`config.mk`:
```
export PLATFORM = ihp-sg13g2
export DESIGN_NAME = seq_multiplier
export DESIGN_NICKNAME = d
export VERILOG_FILES = /design/src/rtl/seq_multiplier.sv
export SDC_FILE = /design/constraint.sdc
export NUM_CORES = 1
export LEC_CHECK = 0
export BUFFER_PORTS_ARGS = -buffer_cell sg13g2_buf_1
export CORE_ASPECT_RATIO = 0.6
export CORE_UTILIZATION = 35
export DETAILED_ROUTE_END_ITERATION = 12
export PLACE_DENSITY = 0.51
export SETUP_SLACK_MARGIN = 0.02
export SYNTH_ARGS = -nofsm -noshare
export SYNTH_HDL_FRONTEND = slang
export SYNTH_SLANG_ARGS = --single-unit
```
`constraint.sdc`:
```
create_clock -name clock -period 7.7 [get_ports clock]
set_clock_uncertainty 0.05 [all_clocks]
set_input_delay 1.155 -clock clock [delete_from_list [all_inputs] [get_ports clock]]
set_output_delay 1.155 -clock clock [all_outputs]
set_load 0.005 [all_outputs]
```
`src/rtl/seq_multiplier.sv`:
```
// Multi-cycle RV32M multiply unit: walks one byte pair per cycle through an 8x8
// signed/unsigned array multiplier and accumulates shifted partials into a 2*WIDTH register.
module seq_multiplier #(
    parameter int WIDTH = 32
) (
    input  logic             clock,
    input  logic             reset_n,
    input  logic             in_valid,
    output logic             in_ready,
    input  logic [1:0]       in_op,
    input  logic [WIDTH-1:0] in_a,
    input  logic [WIDTH-1:0] in_b,
    output logic             out_valid,
    input  logic             out_ready,
    output logic [WIDTH-1:0] out_result
);

    localparam int N  = WIDTH / 8;
    localparam int IW = (N > 1) ? $clog2(N) : 1;
    localparam int AW = 2 * WIDTH;
    localparam int SW = IW + 4;
    localparam logic [IW-1:0] LAST_IDX = IW'(N - 1);

    localparam logic [1:0] OP_MUL    = 2'b00;
    localparam logic [1:0] OP_MULH   = 2'b01;
    localparam logic [1:0] OP_MULHSU = 2'b10;

    typedef enum logic [1:0] {
        S_IDLE = 2'd0,
        S_BUSY = 2'd1,
        S_DONE = 2'd2
    } state_t;

    // 8x8 multiply with per-operand signedness; low 16 bits of the extended product are exact
    function automatic logic [15:0] mul8x8(input logic [7:0] a, input logic [7:0] b,
                                           input logic a_sgn, input logic b_sgn);
        logic [15:0] ax;
        logic [15:0] bx;
        ax = {{8{a_sgn & a[7]}}, a};
        bx = {{8{b_sgn & b[7]}}, b};
        return ax * bx;
    endfunction

    state_t          state_q, state_d;
    logic [IW-1:0]   i_q, i_d, j_q, j_d;
    logic [AW-1:0]   acc_q, acc_d;
    logic [WIDTH-1:0] a_q, a_d, b_q, b_d;
    logic [1:0]      op_q, op_d;
    logic            in_ready_q, in_ready_d;
    logic            out_valid_q, out_valid_d;
    logic [WIDTH-1:0] out_result_q, out_result_d;

    logic [7:0]      byte_a_s, byte_b_s;
    logic            a_sgn_s, b_sgn_s;
    logic [15:0]     pp_s;
    logic [AW-1:0]   ext_s, term_s, sum_s;
    logic [SW-1:0]   sh_s;
    logic            last_s;

    // Partial product for the current byte pair, placed at bit 8*(i+j)
    always_comb begin
        byte_a_s = a_q[{i_q, 3'b000} +: 8];
        byte_b_s = b_q[{j_q, 3'b000} +: 8];
        a_sgn_s  = ((op_q == OP_MULH) || (op_q == OP_MULHSU)) && (i_q == LAST_IDX);
        b_sgn_s  = (op_q == OP_MULH) && (j_q == LAST_IDX);
        pp_s     = mul8x8(byte_a_s, byte_b_s, a_sgn_s, b_sgn_s);
        ext_s    = {{(AW-16){(a_sgn_s | b_sgn_s) & pp_s[15]}}, pp_s};
        sh_s     = {1'b0, i_q, 3'b000} + {1'b0, j_q, 3'b000};
        term_s   = ext_s << sh_s;
        sum_s    = acc_q + term_s;
        last_s   = (i_q == LAST_IDX) && (j_q == LAST_IDX);
    end

    // State and datapath registers
    always_ff @(posedge clock or negedge reset_n) begin
        if (!reset_n) begin
            state_q      <= S_IDLE;
            i_q          <= '0;
            j_q          <= '0;
            acc_q        <= '0;
            a_q          <= '0;
            b_q          <= '0;
            op_q         <= 2'b00;
            in_ready_q   <= 1'b0;
            out_valid_q  <= 1'b0;
            out_result_q <= '0;
        end else begin
            state_q      <= state_d;
            i_q          <= i_d;
            j_q          <= j_d;
            acc_q        <= acc_d;
            a_q          <= a_d;
            b_q          <= b_d;
            op_q         <= op_d;
            in_ready_q   <= in_ready_d;
            out_valid_q  <= out_valid_d;
            out_result_q <= out_result_d;
        end
    end

    // Next-state logic
    always_comb begin
        state_d = state_q;
        case (state_q)
            S_IDLE: begin
                if (in_valid && in_ready_q) state_d = S_BUSY;
                else                        state_d = S_IDLE;
            end
            S_BUSY: begin
                if (last_s) state_d = S_DONE;
                else        state_d = S_BUSY;
            end
            S_DONE: begin
                if (out_ready) state_d = S_IDLE;
                else           state_d = S_DONE;
            end
            default: state_d = S_IDLE;
        endcase
    end

    // Datapath and registered-output next values
    always_comb begin
        i_d          = i_q;
        j_d          = j_q;
        acc_d        = acc_q;
        a_d          = a_q;
        b_d          = b_q;
        op_d         = op_q;
        in_ready_d   = in_ready_q;
        out_valid_d  = out_valid_q;
        out_result_d = out_result_q;
        case (state_q)
            S_IDLE: begin
                if (in_valid && in_ready_q) begin
                    a_d        = in_a;
                    b_d        = in_b;
                    op_d       = in_op;
                    acc_d      = '0;
                    i_d        = '0;
                    j_d        = '0;
                    in_ready_d = 1'b0;
                end else begin
                    in_ready_d = 1'b1;
                end
            end
            S_BUSY: begin
                acc_d      = sum_s;
                in_ready_d = 1'b0;
                if (i_q == LAST_IDX) begin
                    i_d = '0;
                    if (j_q == LAST_IDX) begin
                        j_d          = '0;
                        out_valid_d  = 1'b1;
                        out_result_d = (op_q == OP_MUL) ? sum_s[WIDTH-1:0] : sum_s[AW-1:WIDTH];
                    end else begin
                        j_d = j_q + IW'(1);
                    end
                end else begin
                    i_d = i_q + IW'(1);
                end
            end
            S_DONE: begin
                if (out_ready) begin
                    out_valid_d = 1'b0;
                    in_ready_d  = 1'b1;
                end else begin
                    out_valid_d = 1'b1;
                    in_ready_d  = 1'b0;
                end
            end
            default: begin
                in_ready_d  = 1'b0;
                out_valid_d = 1'b0;
            end
        endcase
    end

    assign in_ready   = in_ready_q;
    assign out_valid  = out_valid_q;
    assign out_result = out_result_q;

endmodule

```
======== Yosys cells after proc, flatten, opt, wreduce, memory -nomap -nowiden ========
Index checks and enable logic that the tools add are counted.
storage, ports and cells
  flip-flop bits (word level) ............. 170
  bits of input ports ..................... 70
  output and inout port bits .............. 34
  logic and storage cells ................. 65
operators by class
  add/subtract/negate cells ............... 4
  multipliers ............................. 1
  eq/ne operators ......................... 9
  shift operators ......................... 3
  multiplexer cells ....................... 20
  bitwise operators ....................... 5
  reduce and logical (&&, ||, !) cells .... 13
operators by type and width
  operator                                                         number
  64-bit one-hot mux with 2 select lines                           1
  64-bit adder                                                     1
  64-bit two-way mux                                               1
  32-bit by 6-bit indexed part select with 8-bit output            2
  64-bit by 6-bit << shifter with 64-bit output                    1
  32-bit two-way mux                                               1
  9-bit by 9-bit multiplier with 16-bit output                     1
  2-bit two-way mux                                                6
  3-bit AND reduction                                              3
  2-bit == test, second input constant                             4
  2-bit one-hot mux with 2 select lines                            2
  5-bit by 5-bit adder with 6-bit output                           1
  1-bit two-way mux                                                6
  2-bit inequality test, second input constant                     3
  2-bit one-hot mux with 3 select lines                            1
  2-bit by 1-bit adder with 2-bit output, second input constant    2
  2-bit by 1-bit == test with 1-bit output, second input constant  2
  1-bit logical AND                                                4
  2-bit logical NOT                                                2
  2-bit AND reduction                                              2
  1-bit bitwise AND                                                3
  1-bit one-hot mux with 3 select lines                            1
  1-bit one-hot mux with 2 select lines                            1
  2-bit nonzero test                                               1
  3 further kinds                                                  3

======== Longest topological paths before layout ========
Gate-level depths: netlist of run 1.
  depth in word-level cells ............... 9
  gate-level depth with buffers ........... 54
  gate-level depth less buffers ........... 39

======== Worst setup path before layout of run 1 ========
No wires, ideal clock.
  kind .................................... register to register
  start point ............................. reg i_q[0]
  end point ............................... reg out_result_q[31], in the netlist out_result[31]
  setup time .............................. 0.128 ns
  data arrival time ....................... 5.791 ns
  data required time ...................... 7.522 ns
  slack ................................... 1.731 ns
  stages on the path, launching flop included .. 52
  buffers on the path ..................... 12
  period minus slack after synthesis ...... 5.969 ns
  cell sequence ........................... dfrbpq_1 > buf_16 > mux4_1 > buf_8 > buf_8 > nand2b_1 > mux2_1 > xnor2_1 > xnor2_1 > xnor2_1 > mux2_1 > o21ai_1 > nand3_1 > a21oi_1 > buf_8 > a22oi_1 > a221oi_1 > buf_2 > [16 not listed] > o21ai_1 > a221oi_1 > nand3b_1 > a221oi_1 > nand2b_1 > a221oi_1 > o21ai_1 > and3_1 > buf_8 > a221oi_1 > or4_1 > a221oi_1 > a21oi_2 > o21ai_1 > a21oi_2 > xnor2_1 > a21oi_2 > o21ai_1
between the ends
  longest elaborated chain between the ends .. 8
  elaborated cells on any way between the ends .. 12
  classes of those cells .................. add/sub (2); mul (1); eq/ne (1); shift (2); mux (1); bitwise (3); reduce/logical (2)
ends and longest elaborated chain
  element                                               line  text
  from (decl)                                           45    logic [IW-1:0] i_q, i_d, j_q, j_d;
  from (signal assigned)                                89    i_q <= i_d;
  branches (longest 8 deep; another with 64-bit adder)  --
  to (signal assigned)                                  97    out_result_q <= out_result_d;
  to (decl)                                             51    logic [WIDTH-1:0] out_result_q, out_result_d;
Parallel ways; which one is timed is not known.
A chain may end at the register's enable or synchronous reset.

======== Worst setup path after layout of run 1 ========
  start point ............................. reg j_q[0]
  end point ............................... reg out_result_q[30], in the netlist out_result[30]
between the ends
  longest elaborated chain between the ends .. 8
  elaborated cells on any way between the ends .. 12
  classes of those cells .................. add/sub (2); mul (1); eq/ne (1); shift (2); mux (1); bitwise (3); reduce/logical (2)
ends and longest elaborated chain
  element                                               line  text
  from (decl)                                           45
  from (signal assigned)                                90    j_q <= j_d;
  branches (longest 8 deep; another with 64-bit adder)  --
Parallel ways; which one is timed is not known.

==> flow_summary_export.csv, run 1 <==
group,metric,value,unit
synth,synthXorXnorAreaFrac,10.97,%
cells_and_area,diodes,0,
global_route,grt_max_degree,17,
min_path,worstHoldPathType,"reg -> reg",
die,die_area,0.1210,sq mm
drt,wl_per_cell,31.47,microns
placed_design,gp_congestion,0.5362,
critical_path,cp.required,7830,ps
die,fp.dieW,437.5,microns
critical_path,path_class,"reg -> reg",
drt,vias_per_cell,6.641,
clocking,clock_path_buffers,3,
timing,setup_tns,0,ps
synth,ys.flop_type,"dfrbpq_1",
global_route,top_usage_layer,"Metal3",
placed_design,io_buffer_count,103,
die,die_h,276.5,microns
global_route,grt_util_metal3,19.74,%
synth,netlist_area,0.03402,sq mm
global_route,metal2_usage,16.33,%
global_route,grt_antenna_before_repair,0,
synth,synthesis.nets,2706,
synth,synth_comb_area_leader,"simple AND/OR/NAND/NOR gates",
critical_path,crit_family,"compound AO/OA/AOI/OAI gates",
timing,relSlewSlack,78.44,%
cells_and_area,drive_gt1_share,5.654,%
die,core,0.09568,sq mm
critical_path,end_kind,"flip-flop",
timing,drv_fanout,1,
timing,setup_viol,0,
synth,synthMuxAreaShare,7.462,%
placed_design,dpl.cell_count,2629,
clocking,htree_levels,5,
cells_and_area,fin_cells,2777,
timing,worst_pin_slew,540.6,ps
global_route,grt_pass1_vias,18690,
clocking,clkSinkCount,170,
synth,syn_inst,2636,
timing,clock.fmax,137.0,MHz
clocking,cts_buffers,49,
drt,firstDrtPassIters,5,
timing,min_period_over_period,94.79,%
clocking,clk_pin_slew,20,ps
synth,synth_top_area_share,24.48,%
critical_path,path_buf_inv,9,
timing,finalMaxSlewViolations,0,
timing,hold_viol,0,
synth,synth_area_per_cell,12.91,sq um
synth,yosysTopAreaCell,"dfrbpq_1",
critical_path,critPathLaunchType,"flip-flop",
cells_and_area,fin_nets,2839,
die,initial_core_util,35.56,%
clocking,clk_latency,330,ps
synth,ys_top_cells_by_area,"dfrbpq_1, o21ai_1, xnor2_1, nand2_1, mux2_1",
global_route,gr-usage-metal4,0.04490,%
cells_and_area,area_growth_syn_to_layout,6.155,%
die,tap_cells,0,
synth,synth_simple_gate_area_share,24.75,%
synth,synth-compound-area-share,20.62,%
timing,fin_crit,7299,ps
drt,wl,87.39,mm
clocking,ctsHoldBuffers,0,
drt,antenna_left,0,
clocking,cts_tree,"done",
drt,vias,18440,
die,io_pins,104,
synth,yosysSeqAreaShare,24.48,%
global_route,gr-total-overflow,0,
synth,synthDistinctLibCells,39,
critical_path,crit_slowest_cell,"mux4_1",
die,num_rows,63,
synth,ys_seq_elements,170,
outcome,violations,"max-fanout violations",
critical_path,path_common_cell,"o21ai_1",
critical_path,cpPeakStageDelay,350,ps
synth,yosys_warnings,1,
global_route,grt_usage,9.171,%
clocking,cts-root-buf,"buf_16",
critical_path,critPathMaxFanout,8,
placed_design,place_hpwl,71.91,mm
timing,rsz0062_at_grt,"true",
drt,dr.first_iter.drc_count,886,
critical_path,arrival,7420,ps
drt,drc,0,
job,drv_cap,0,
outcome,outcome,"finished, violations left",
global_route,grt_pass1_wl,129.6,mm
-- routing by layer --
metal	part of all wire, %	wire length [microns]
Metal4	2.1	1803
Metal3	58	50530
Metal5	0.24	213
Metal2	40	34840
-- synthesized netlist by cell type, types with 17 or more instances --
master / instances
dfrbpq_1: 170
inv_1: 98
mux4_1: 17
and2_1: 70
nand4_1: 33
xor2_1: 80
buf_1: 190
nand3_1: 83
nor2b_1: 20
nand2_1: 302
nor3_1: 52
mux2_1: 102
or2_1: 36
a21o_1: 81
buf_4: 34
a22oi_1: 80
and3_1: 21
and4_1: 18
a21oi_1: 191
nor2_1: 201
a221oi_1: 36
o21ai_1: 285
a21oi_2: 19
buf_2: 73
xnor2_1: 177
nand2b_1: 44
buf_8: 29
-- metrics by stage --
stage	cell area, sq um	hold slack (ps)	utilization (%)	worst slack, ps
after floorplan	34020	219.8	-	1731
after global placement	32960	220.9	34.45	209.9
after detailed placement	32960	225.1	34.45	123.1
after CTS	35260	230.9	36.85	94.69
after global routing	36110	242.7	37.75	-80.90
final	36110	225.5	37.75	401.2
-- final cells by class --
type | instances | area, sq um
Fill cell | 6266 | 59560
Multi-Input combinational cell | 2036 | 21740
Sequential cell | 170 | 8330
Timing Repair Buffer | 413 | 3222
Clock buffer | 49 | 2223
Inverter | 99 | 540.7
Clock inverter | 10 | 54.43
-- worst min-delay path: cells and delay by family (launching register included) --
kind,cells,cell delay (ps)
DFF,1,170
and+or+nand+nor,1,30
AOI/OAI and AO/OA,1,40
-- state kept, by name, indices dropped and copies added, names as in the netlist --
signal / count
in_ready: 1
out_result: 32
a_q: 32
out_valid: 1
i_q: 2
op_q: 2
state_q: 2
b_q: 32
acc_q: 64
j_q: 2
-- cells in the final DEF, fill, tap and decap left out, types with 80 or more instances in the layout --
master,n
xor2_1,80
dfrbpq_1,169
xnor2_1,177
mux2_1,101
nor2_1,201
a21oi_1,188
buf_1,368
nand2_1,301
o21ai_1,285
a22oi_1,80
a21o_1,80
nand3_1,83
inv_1,108
-- final timing paths --
path / startpoint / slack (ps) / cells past startpoint / endpoint
max: j_q[0]$_DFFE_PN0P_ / 400 / 48 / out_result[30]$_DFFE_PN0P_
min reg2reg: out_result[14]$_DFFE_PN0P_ / 230 / 2 / out_result[14]$_DFFE_PN0P_
min in group asynchronous: reset_n / 1130 / 1 / acc_q[59]$_DFFE_PN0P_
max in group asynchronous: reset_n / 5170 / 6 / b_q[19]$_DFFE_PN0P_
min: out_result[14]$_DFFE_PN0P_ / 230 / 2 / out_result[14]$_DFFE_PN0P_
max reg2reg: j_q[0]$_DFFE_PN0P_ / 400 / 48 / out_result[30]$_DFFE_PN0P_
-- timing repair --
item                       4_1_cts  5_1_grt
gates resized for setup          0       14
setup buffers                    1       88
pin swaps                        1       43
setup endpoints to repair        1       15
-- cell families (layout without fill, tap and decap cells) --
logic type | after synthesis | after routing
buffers and inverters | 430 | 571
xor gates and xnor gates | 257 | 257
AOI/OAI and AO/OA | 692 | 692
muxes | 121 | 121
and+or+nand+nor | 966 | 966
DFF | 170 | 170
Power of run 1 is not shown: default switching activity piles up to over one toggle a cycle in this logic, so the estimate is an artifact.
==> run 2, diff against run 1 <==
PLACE_DENSITY = not set   (was 0.51)
==> flow_summary_export.csv, run 2 (same netlist as run 1, synthesis figures left out) <==
group,metric,value,unit
outcome,outcome,"finished, violations left",
outcome,violations,"max-fanout violations",
cells_and_area,max_flop_register,"acc_q",
timing,fin_crit,7413,ps
clocking,cts_tree,"done",
min_path,worstHoldPathType,"reg -> reg",
drt,vias,18450,
timing,hold_viol,0,
cells_and_area,multiInputGateArea,0.02175,sq mm
timing,setup_viol,0,
die,die_area,0.1210,sq mm
timing,drv_fanout,1,
global_route,grt_usage,8.536,%
placed_design,gp_congestion,0.5602,
placed_design,io_buffer_count,103,
drt,wl,82.68,mm
cells_and_area,ff_latch_area,0.008334,sq mm
clocking,clock_path_buffers,3,
cells_and_area,final_common_cell,"buf_1",
critical_path,crit_slowest_cell,"dfrbpq_1",
critical_path,cpPeakStageDelay,250,ps
global_route,grt_antenna_before_repair,0,
clocking,cts-root-buf,"buf_16",
critical_path,critPathMaxFanout,8,
drt,drc,0,
drt,antenna_left,0,
drt,dr.first_iter.drc_count,1014,
cells_and_area,fin_nets,2868,
global_route,grt_max_degree,17,
critical_path,cp.required,7820,ps
cells_and_area,area_growth_syn_to_layout,6.699,%
timing,min_period_over_period,96.27,%
die,initial_core_util,35.56,%
global_route,grt_pass1_wl,122.9,mm
clocking,clk_latency,300,ps
global_route,grt_pass1_vias,18580,
placed_design,dpl.cell_count,2623,
drt,firstDrtPassIters,6,
cells_and_area,nFillCells,6164,
die,fp.dieW,437.5,microns
cells_and_area,utilization,37.94,%
timing,setup_tns,0,ps
drt,metal2_length,32.86,mm
drt,route.metal4.wl,2.132,mm
clocking,clkSinkCount,170,
cells_and_area,mostFrequentLayoutCells,"buf_1, nand2_1, o21ai_1",
placed_design,place_hpwl,66.57,mm
drt,dr_wl_metal3,46.94,mm
die,die_h,276.5,microns
drt,vias_per_cell,6.573,
critical_path,end_kind,"flip-flop",
clocking,cts_buffers,49,
cells_and_area,diodes,0,
job,drv_cap,0,
cells_and_area,fin_cells,2806,
global_route,gr-total-overflow,0,
drt,wl_per_cell,29.47,microns
critical_path,path_common_cell,"buf_1",
cells_and_area,largest_reg_flops,64,
clocking,clk_pin_slew,20,ps
die,num_rows,63,
timing,relSlewSlack,79.66,%
timing,finalMaxSlewViolations,0,
die,tap_cells,0,
clocking,htree_levels,5,
critical_path,path_class,"reg -> reg",
die,io_pins,104,
clocking,ctsHoldBuffers,0,
timing,worst_pin_slew,509.9,ps
timing,clock.fmax,134.9,MHz
cells_and_area,drive_gt1_share,5.417,%
critical_path,critPathLaunchType,"flip-flop",
critical_path,arrival,7540,ps
die,core,0.09568,sq mm
## run 2: cell count changes in the layout (fill, tap and decap cells not counted), sizes merged
cell / previous run / this run
buf: 462 / 491
## run 2: what timing repair did
action | in CTS | in global routing
gates cloned | 0 | 0
setup endpoints to repair | 2 | 14
setup buffers | 3 | 121
resized for setup | 0 | 19
pin swaps | 1 | 40
endpoints found under the hold margin | 0 | 0
## run 2: final cells by class
cell class,count,area share (%)
multi-input combinational,2036,59.92
clock inverter,10,0.1500
clock buffer,49,6.123
timing repair buffer,442,9.357
sequential,170,22.96
inverter,99,1.490
## run 2: worst max-delay path: cells and delay by family (launching register included)
family | cells | cell delay, ps
AND/OR/NAND/NOR | 12 | 1480
AO/OA/AOI/OAI | 16 | 1910
buffers and inverters | 34 | 2960
multiplexers | 1 | 190
flip-flops | 1 | 250
XOR/XNOR | 2 | 430
## run 2: path summary, 6_finish.rpt
path	from	to	slack (ps)	cells past startpoint
worst min-delay path	out_result[28]$_DFFE_PN0P_	out_result[28]$_DFFE_PN0P_	230	2
max in group asynchronous	reset_n	acc_q[15]$_DFFE_PN0P_	5490	5
worst min register to register	out_result[28]$_DFFE_PN0P_	out_result[28]$_DFFE_PN0P_	230	2
min in group asynchronous	reset_n	acc_q[61]$_DFFE_PN0P_	1080	1
worst max register to register	i_q[1]$_DFFE_PN0P_	out_result[23]$_DFFE_PN0P_	290	65
worst max-delay path	i_q[1]$_DFFE_PN0P_	out_result[23]$_DFFE_PN0P_	290	65
## run 2: stage by stage
stage / instance area (sq um) / hold slack, ps / setup WS [ps]
3_5_place_dp: 32910 / 224.0 / 36.24
5_1_grt: 36300 / 241.9 / -208.0
2_1_floorplan: 34020 / 219.8 / 1731
3_3_place_gp: 32910 / 222.9 / 283.8
4_1_cts: 35210 / 230.8 / 74.79
6_report: 36300 / 226.3 / 287.1
## run 2: layer usage
metal,GRT usage [%],vias up,part of all wire (%)
Metal5,0.2311,-,0.91
Metal4,0.04490,30,2.6
Metal3,18.21,475,57
Metal2,15.16,8540,40
Metal1,-,9400,-
Power of run 2 is left out for the same reason.
==> run 3, diff against run 2 <==
--- a/config.mk
+++ b/config.mk
@@ -10,4 +10,5 @@
 export CORE_UTILIZATION = 35
 export DETAILED_ROUTE_END_ITERATION = 12
+export PLACE_DENSITY = 0.55
 export SETUP_SLACK_MARGIN = 0.02
 export SYNTH_ARGS = -nofsm -noshare
--- a/constraint.sdc
+++ b/constraint.sdc
@@ -3,3 +3,3 @@
 set_input_delay 1.155 -clock clock [delete_from_list [all_inputs] [get_ports clock]]
 set_output_delay 1.155 -clock clock [all_outputs]
-set_load 0.005 [all_outputs]
+set_load 0.02 [all_outputs]
==> flow_summary_export.csv, run 3 (same netlist as run 1, synthesis figures left out) <==
group,metric,value,unit
cells_and_area,largest_reg_flops,64,
clocking,clkSinkCount,170,
cells_and_area,max_flop_register,"acc_q",
timing,setup_viol,0,
placed_design,placed_cell_area,0.03336,sq mm
outcome,outcome,"finished, violations left",
timing,min_period_over_period,95.50,%
drt,wl,88.39,mm
die,core,0.09568,sq mm
clocking,clock_path_buffers,3,
die,initial_core_util,35.56,%
timing,fin_crit,7354,ps
drt,metal2_length,36.23,mm
cells_and_area,area_growth_syn_to_layout,7.915,%
drt,wl_per_cell,31.12,microns
die,io_pins,104,
critical_path,path_buf_inv,12,
timing,relSlewSlack,79.23,%
cells_and_area,drive_gt1_share,6.232,%
outcome,violations,"max-fanout violations",
timing,drv_fanout,1,
drt,dr.first_iter.drc_count,952,
die,num_rows,63,
critical_path,path_common_cell,"o21ai_1",
timing,rsz0062_at_grt,"true",
drt,top_layer,"Metal5",
cells_and_area,mostFrequentLayoutCells,"buf_1, nand2_1, o21ai_1",
critical_path,cp.required,7840,ps
global_route,grt_antenna_before_repair,0,
placed_design,io_buffer_count,103,
job,drv_cap,0,
cells_and_area,nFillCells,6222,
cells_and_area,diodes,0,
die,die_h,276.5,microns
critical_path,critPathMaxFanout,8,
critical_path,cpPeakStageDelay,270,ps
clocking,clk_latency,340,ps
timing,finalMaxSlewViolations,0,
critical_path,path_class,"reg -> reg",
drt,drc,0,
drt,dr_wl_metal3,48.74,mm
critical_path,arrival,7490,ps
min_path,worstHoldPathType,"reg -> reg",
critical_path,crit_family,"compound AO/OA/AOI/OAI gates",
clocking,htree_levels,5,
critical_path,critPathLaunchType,"flip-flop",
clocking,cts-root-buf,"buf_16",
critical_path,crit_slowest_cell,"dfrbpq_1",
placed_design,place_hpwl,72.56,mm
drt,vias_per_cell,6.661,
timing,hold_viol,0,
cells_and_area,final_area,0.03671,sq mm
clocking,clk_pin_slew,20,ps
drt,firstDrtPassIters,7,
clocking,cts_tree,"done",
timing,clock.fmax,136.0,MHz
cells_and_area,final_common_cell,"buf_1",
die,fp.dieW,437.5,microns
die,die_area,0.1210,sq mm
die,tap_cells,0,
global_route,grt_max_degree,17,
critical_path,end_kind,"flip-flop",
global_route,grt_usage,9.200,%
global_route,grt_pass1_wl,130.4,mm
global_route,grt_pass1_vias,18870,
clocking,ctsHoldBuffers,0,
drt,route.metal4.wl,2.252,mm
drt,antenna_left,0,
timing,worst_pin_slew,520.7,ps
clocking,cts_buffers,49,
placed_design,gp_congestion,0.5515,
global_route,gr-total-overflow,0,
cells_and_area,fin_nets,2902,
drt,vias,18920,
[run 3: worst min-delay path: cells and delay by family, from the launching register on]
family	cells	cell delay, ps
AOI/OAI and AO/OA	1	40
DFF	1	170
and+or+nand+nor	1	40
[run 3: cell type report]
cell class	count	area, sq um	area share [%]
Timing Repair Buffer	476	3785	10.31
Clock buffer	49	2223	6.054
Multi-Input combinational cell	2036	21780	59.32
Sequential cell	170	8334	22.70
Inverter	99	540.7	1.473
Clock inverter	10	54.43	0.1483
[run 3: layer usage]
metal	up-vias	global-route usage, %
Metal1	9485	-
Metal2	8832	17.06
Metal3	543	19.02
Metal4	58	0.02418
Metal5	-	0.2875
[run 3: timing repair]
item                                    in CTS  in global routing
setup buffers                                6                100
pin swaps                                    1                 49
endpoints found under the setup margin       6                 16
gates resized for setup                      3                 32
[run 3: stage by stage]
stage / instances / hold slack (ps) / TNS [ps] / util, % / setup WS [ps]
final: 2840 / 229.9 / 0 / 38.37 / 346.3
after global placement: 2675 / 221.1 / -21.19 / 34.87 / -21.19
after floorplan: 2636 / 221.5 / 0 / - / 1731
after CTS: 2740 / 232.9 / 0 / 37.31 / 19.91
after global routing: 2840 / 241.3 / -338.2 / 38.37 / -109.1
after detailed placement: 2675 / 226.4 / -798.0 / 34.87 / -266.6
[run 3: final timing paths]
path	from	to	slack (ps)	cells after the start
setup / recovery	j_q[1]$_DFFE_PN0P_	out_result[30]$_DFFE_PN0P_	350	51
hold / removal	out_result[29]$_DFFE_PN0P_	out_result[29]$_DFFE_PN0P_	230	2
setup reg to reg	j_q[1]$_DFFE_PN0P_	out_result[30]$_DFFE_PN0P_	350	51
hold reg to reg	out_result[29]$_DFFE_PN0P_	out_result[29]$_DFFE_PN0P_	230	2
max in group asynchronous	reset_n	b_q[28]$_DFFE_PN0P_	5050	7
min in group asynchronous	reset_n	acc_q[60]$_DFFE_PN0P_	1160	1
Power of run 3 is left out for the same reason.
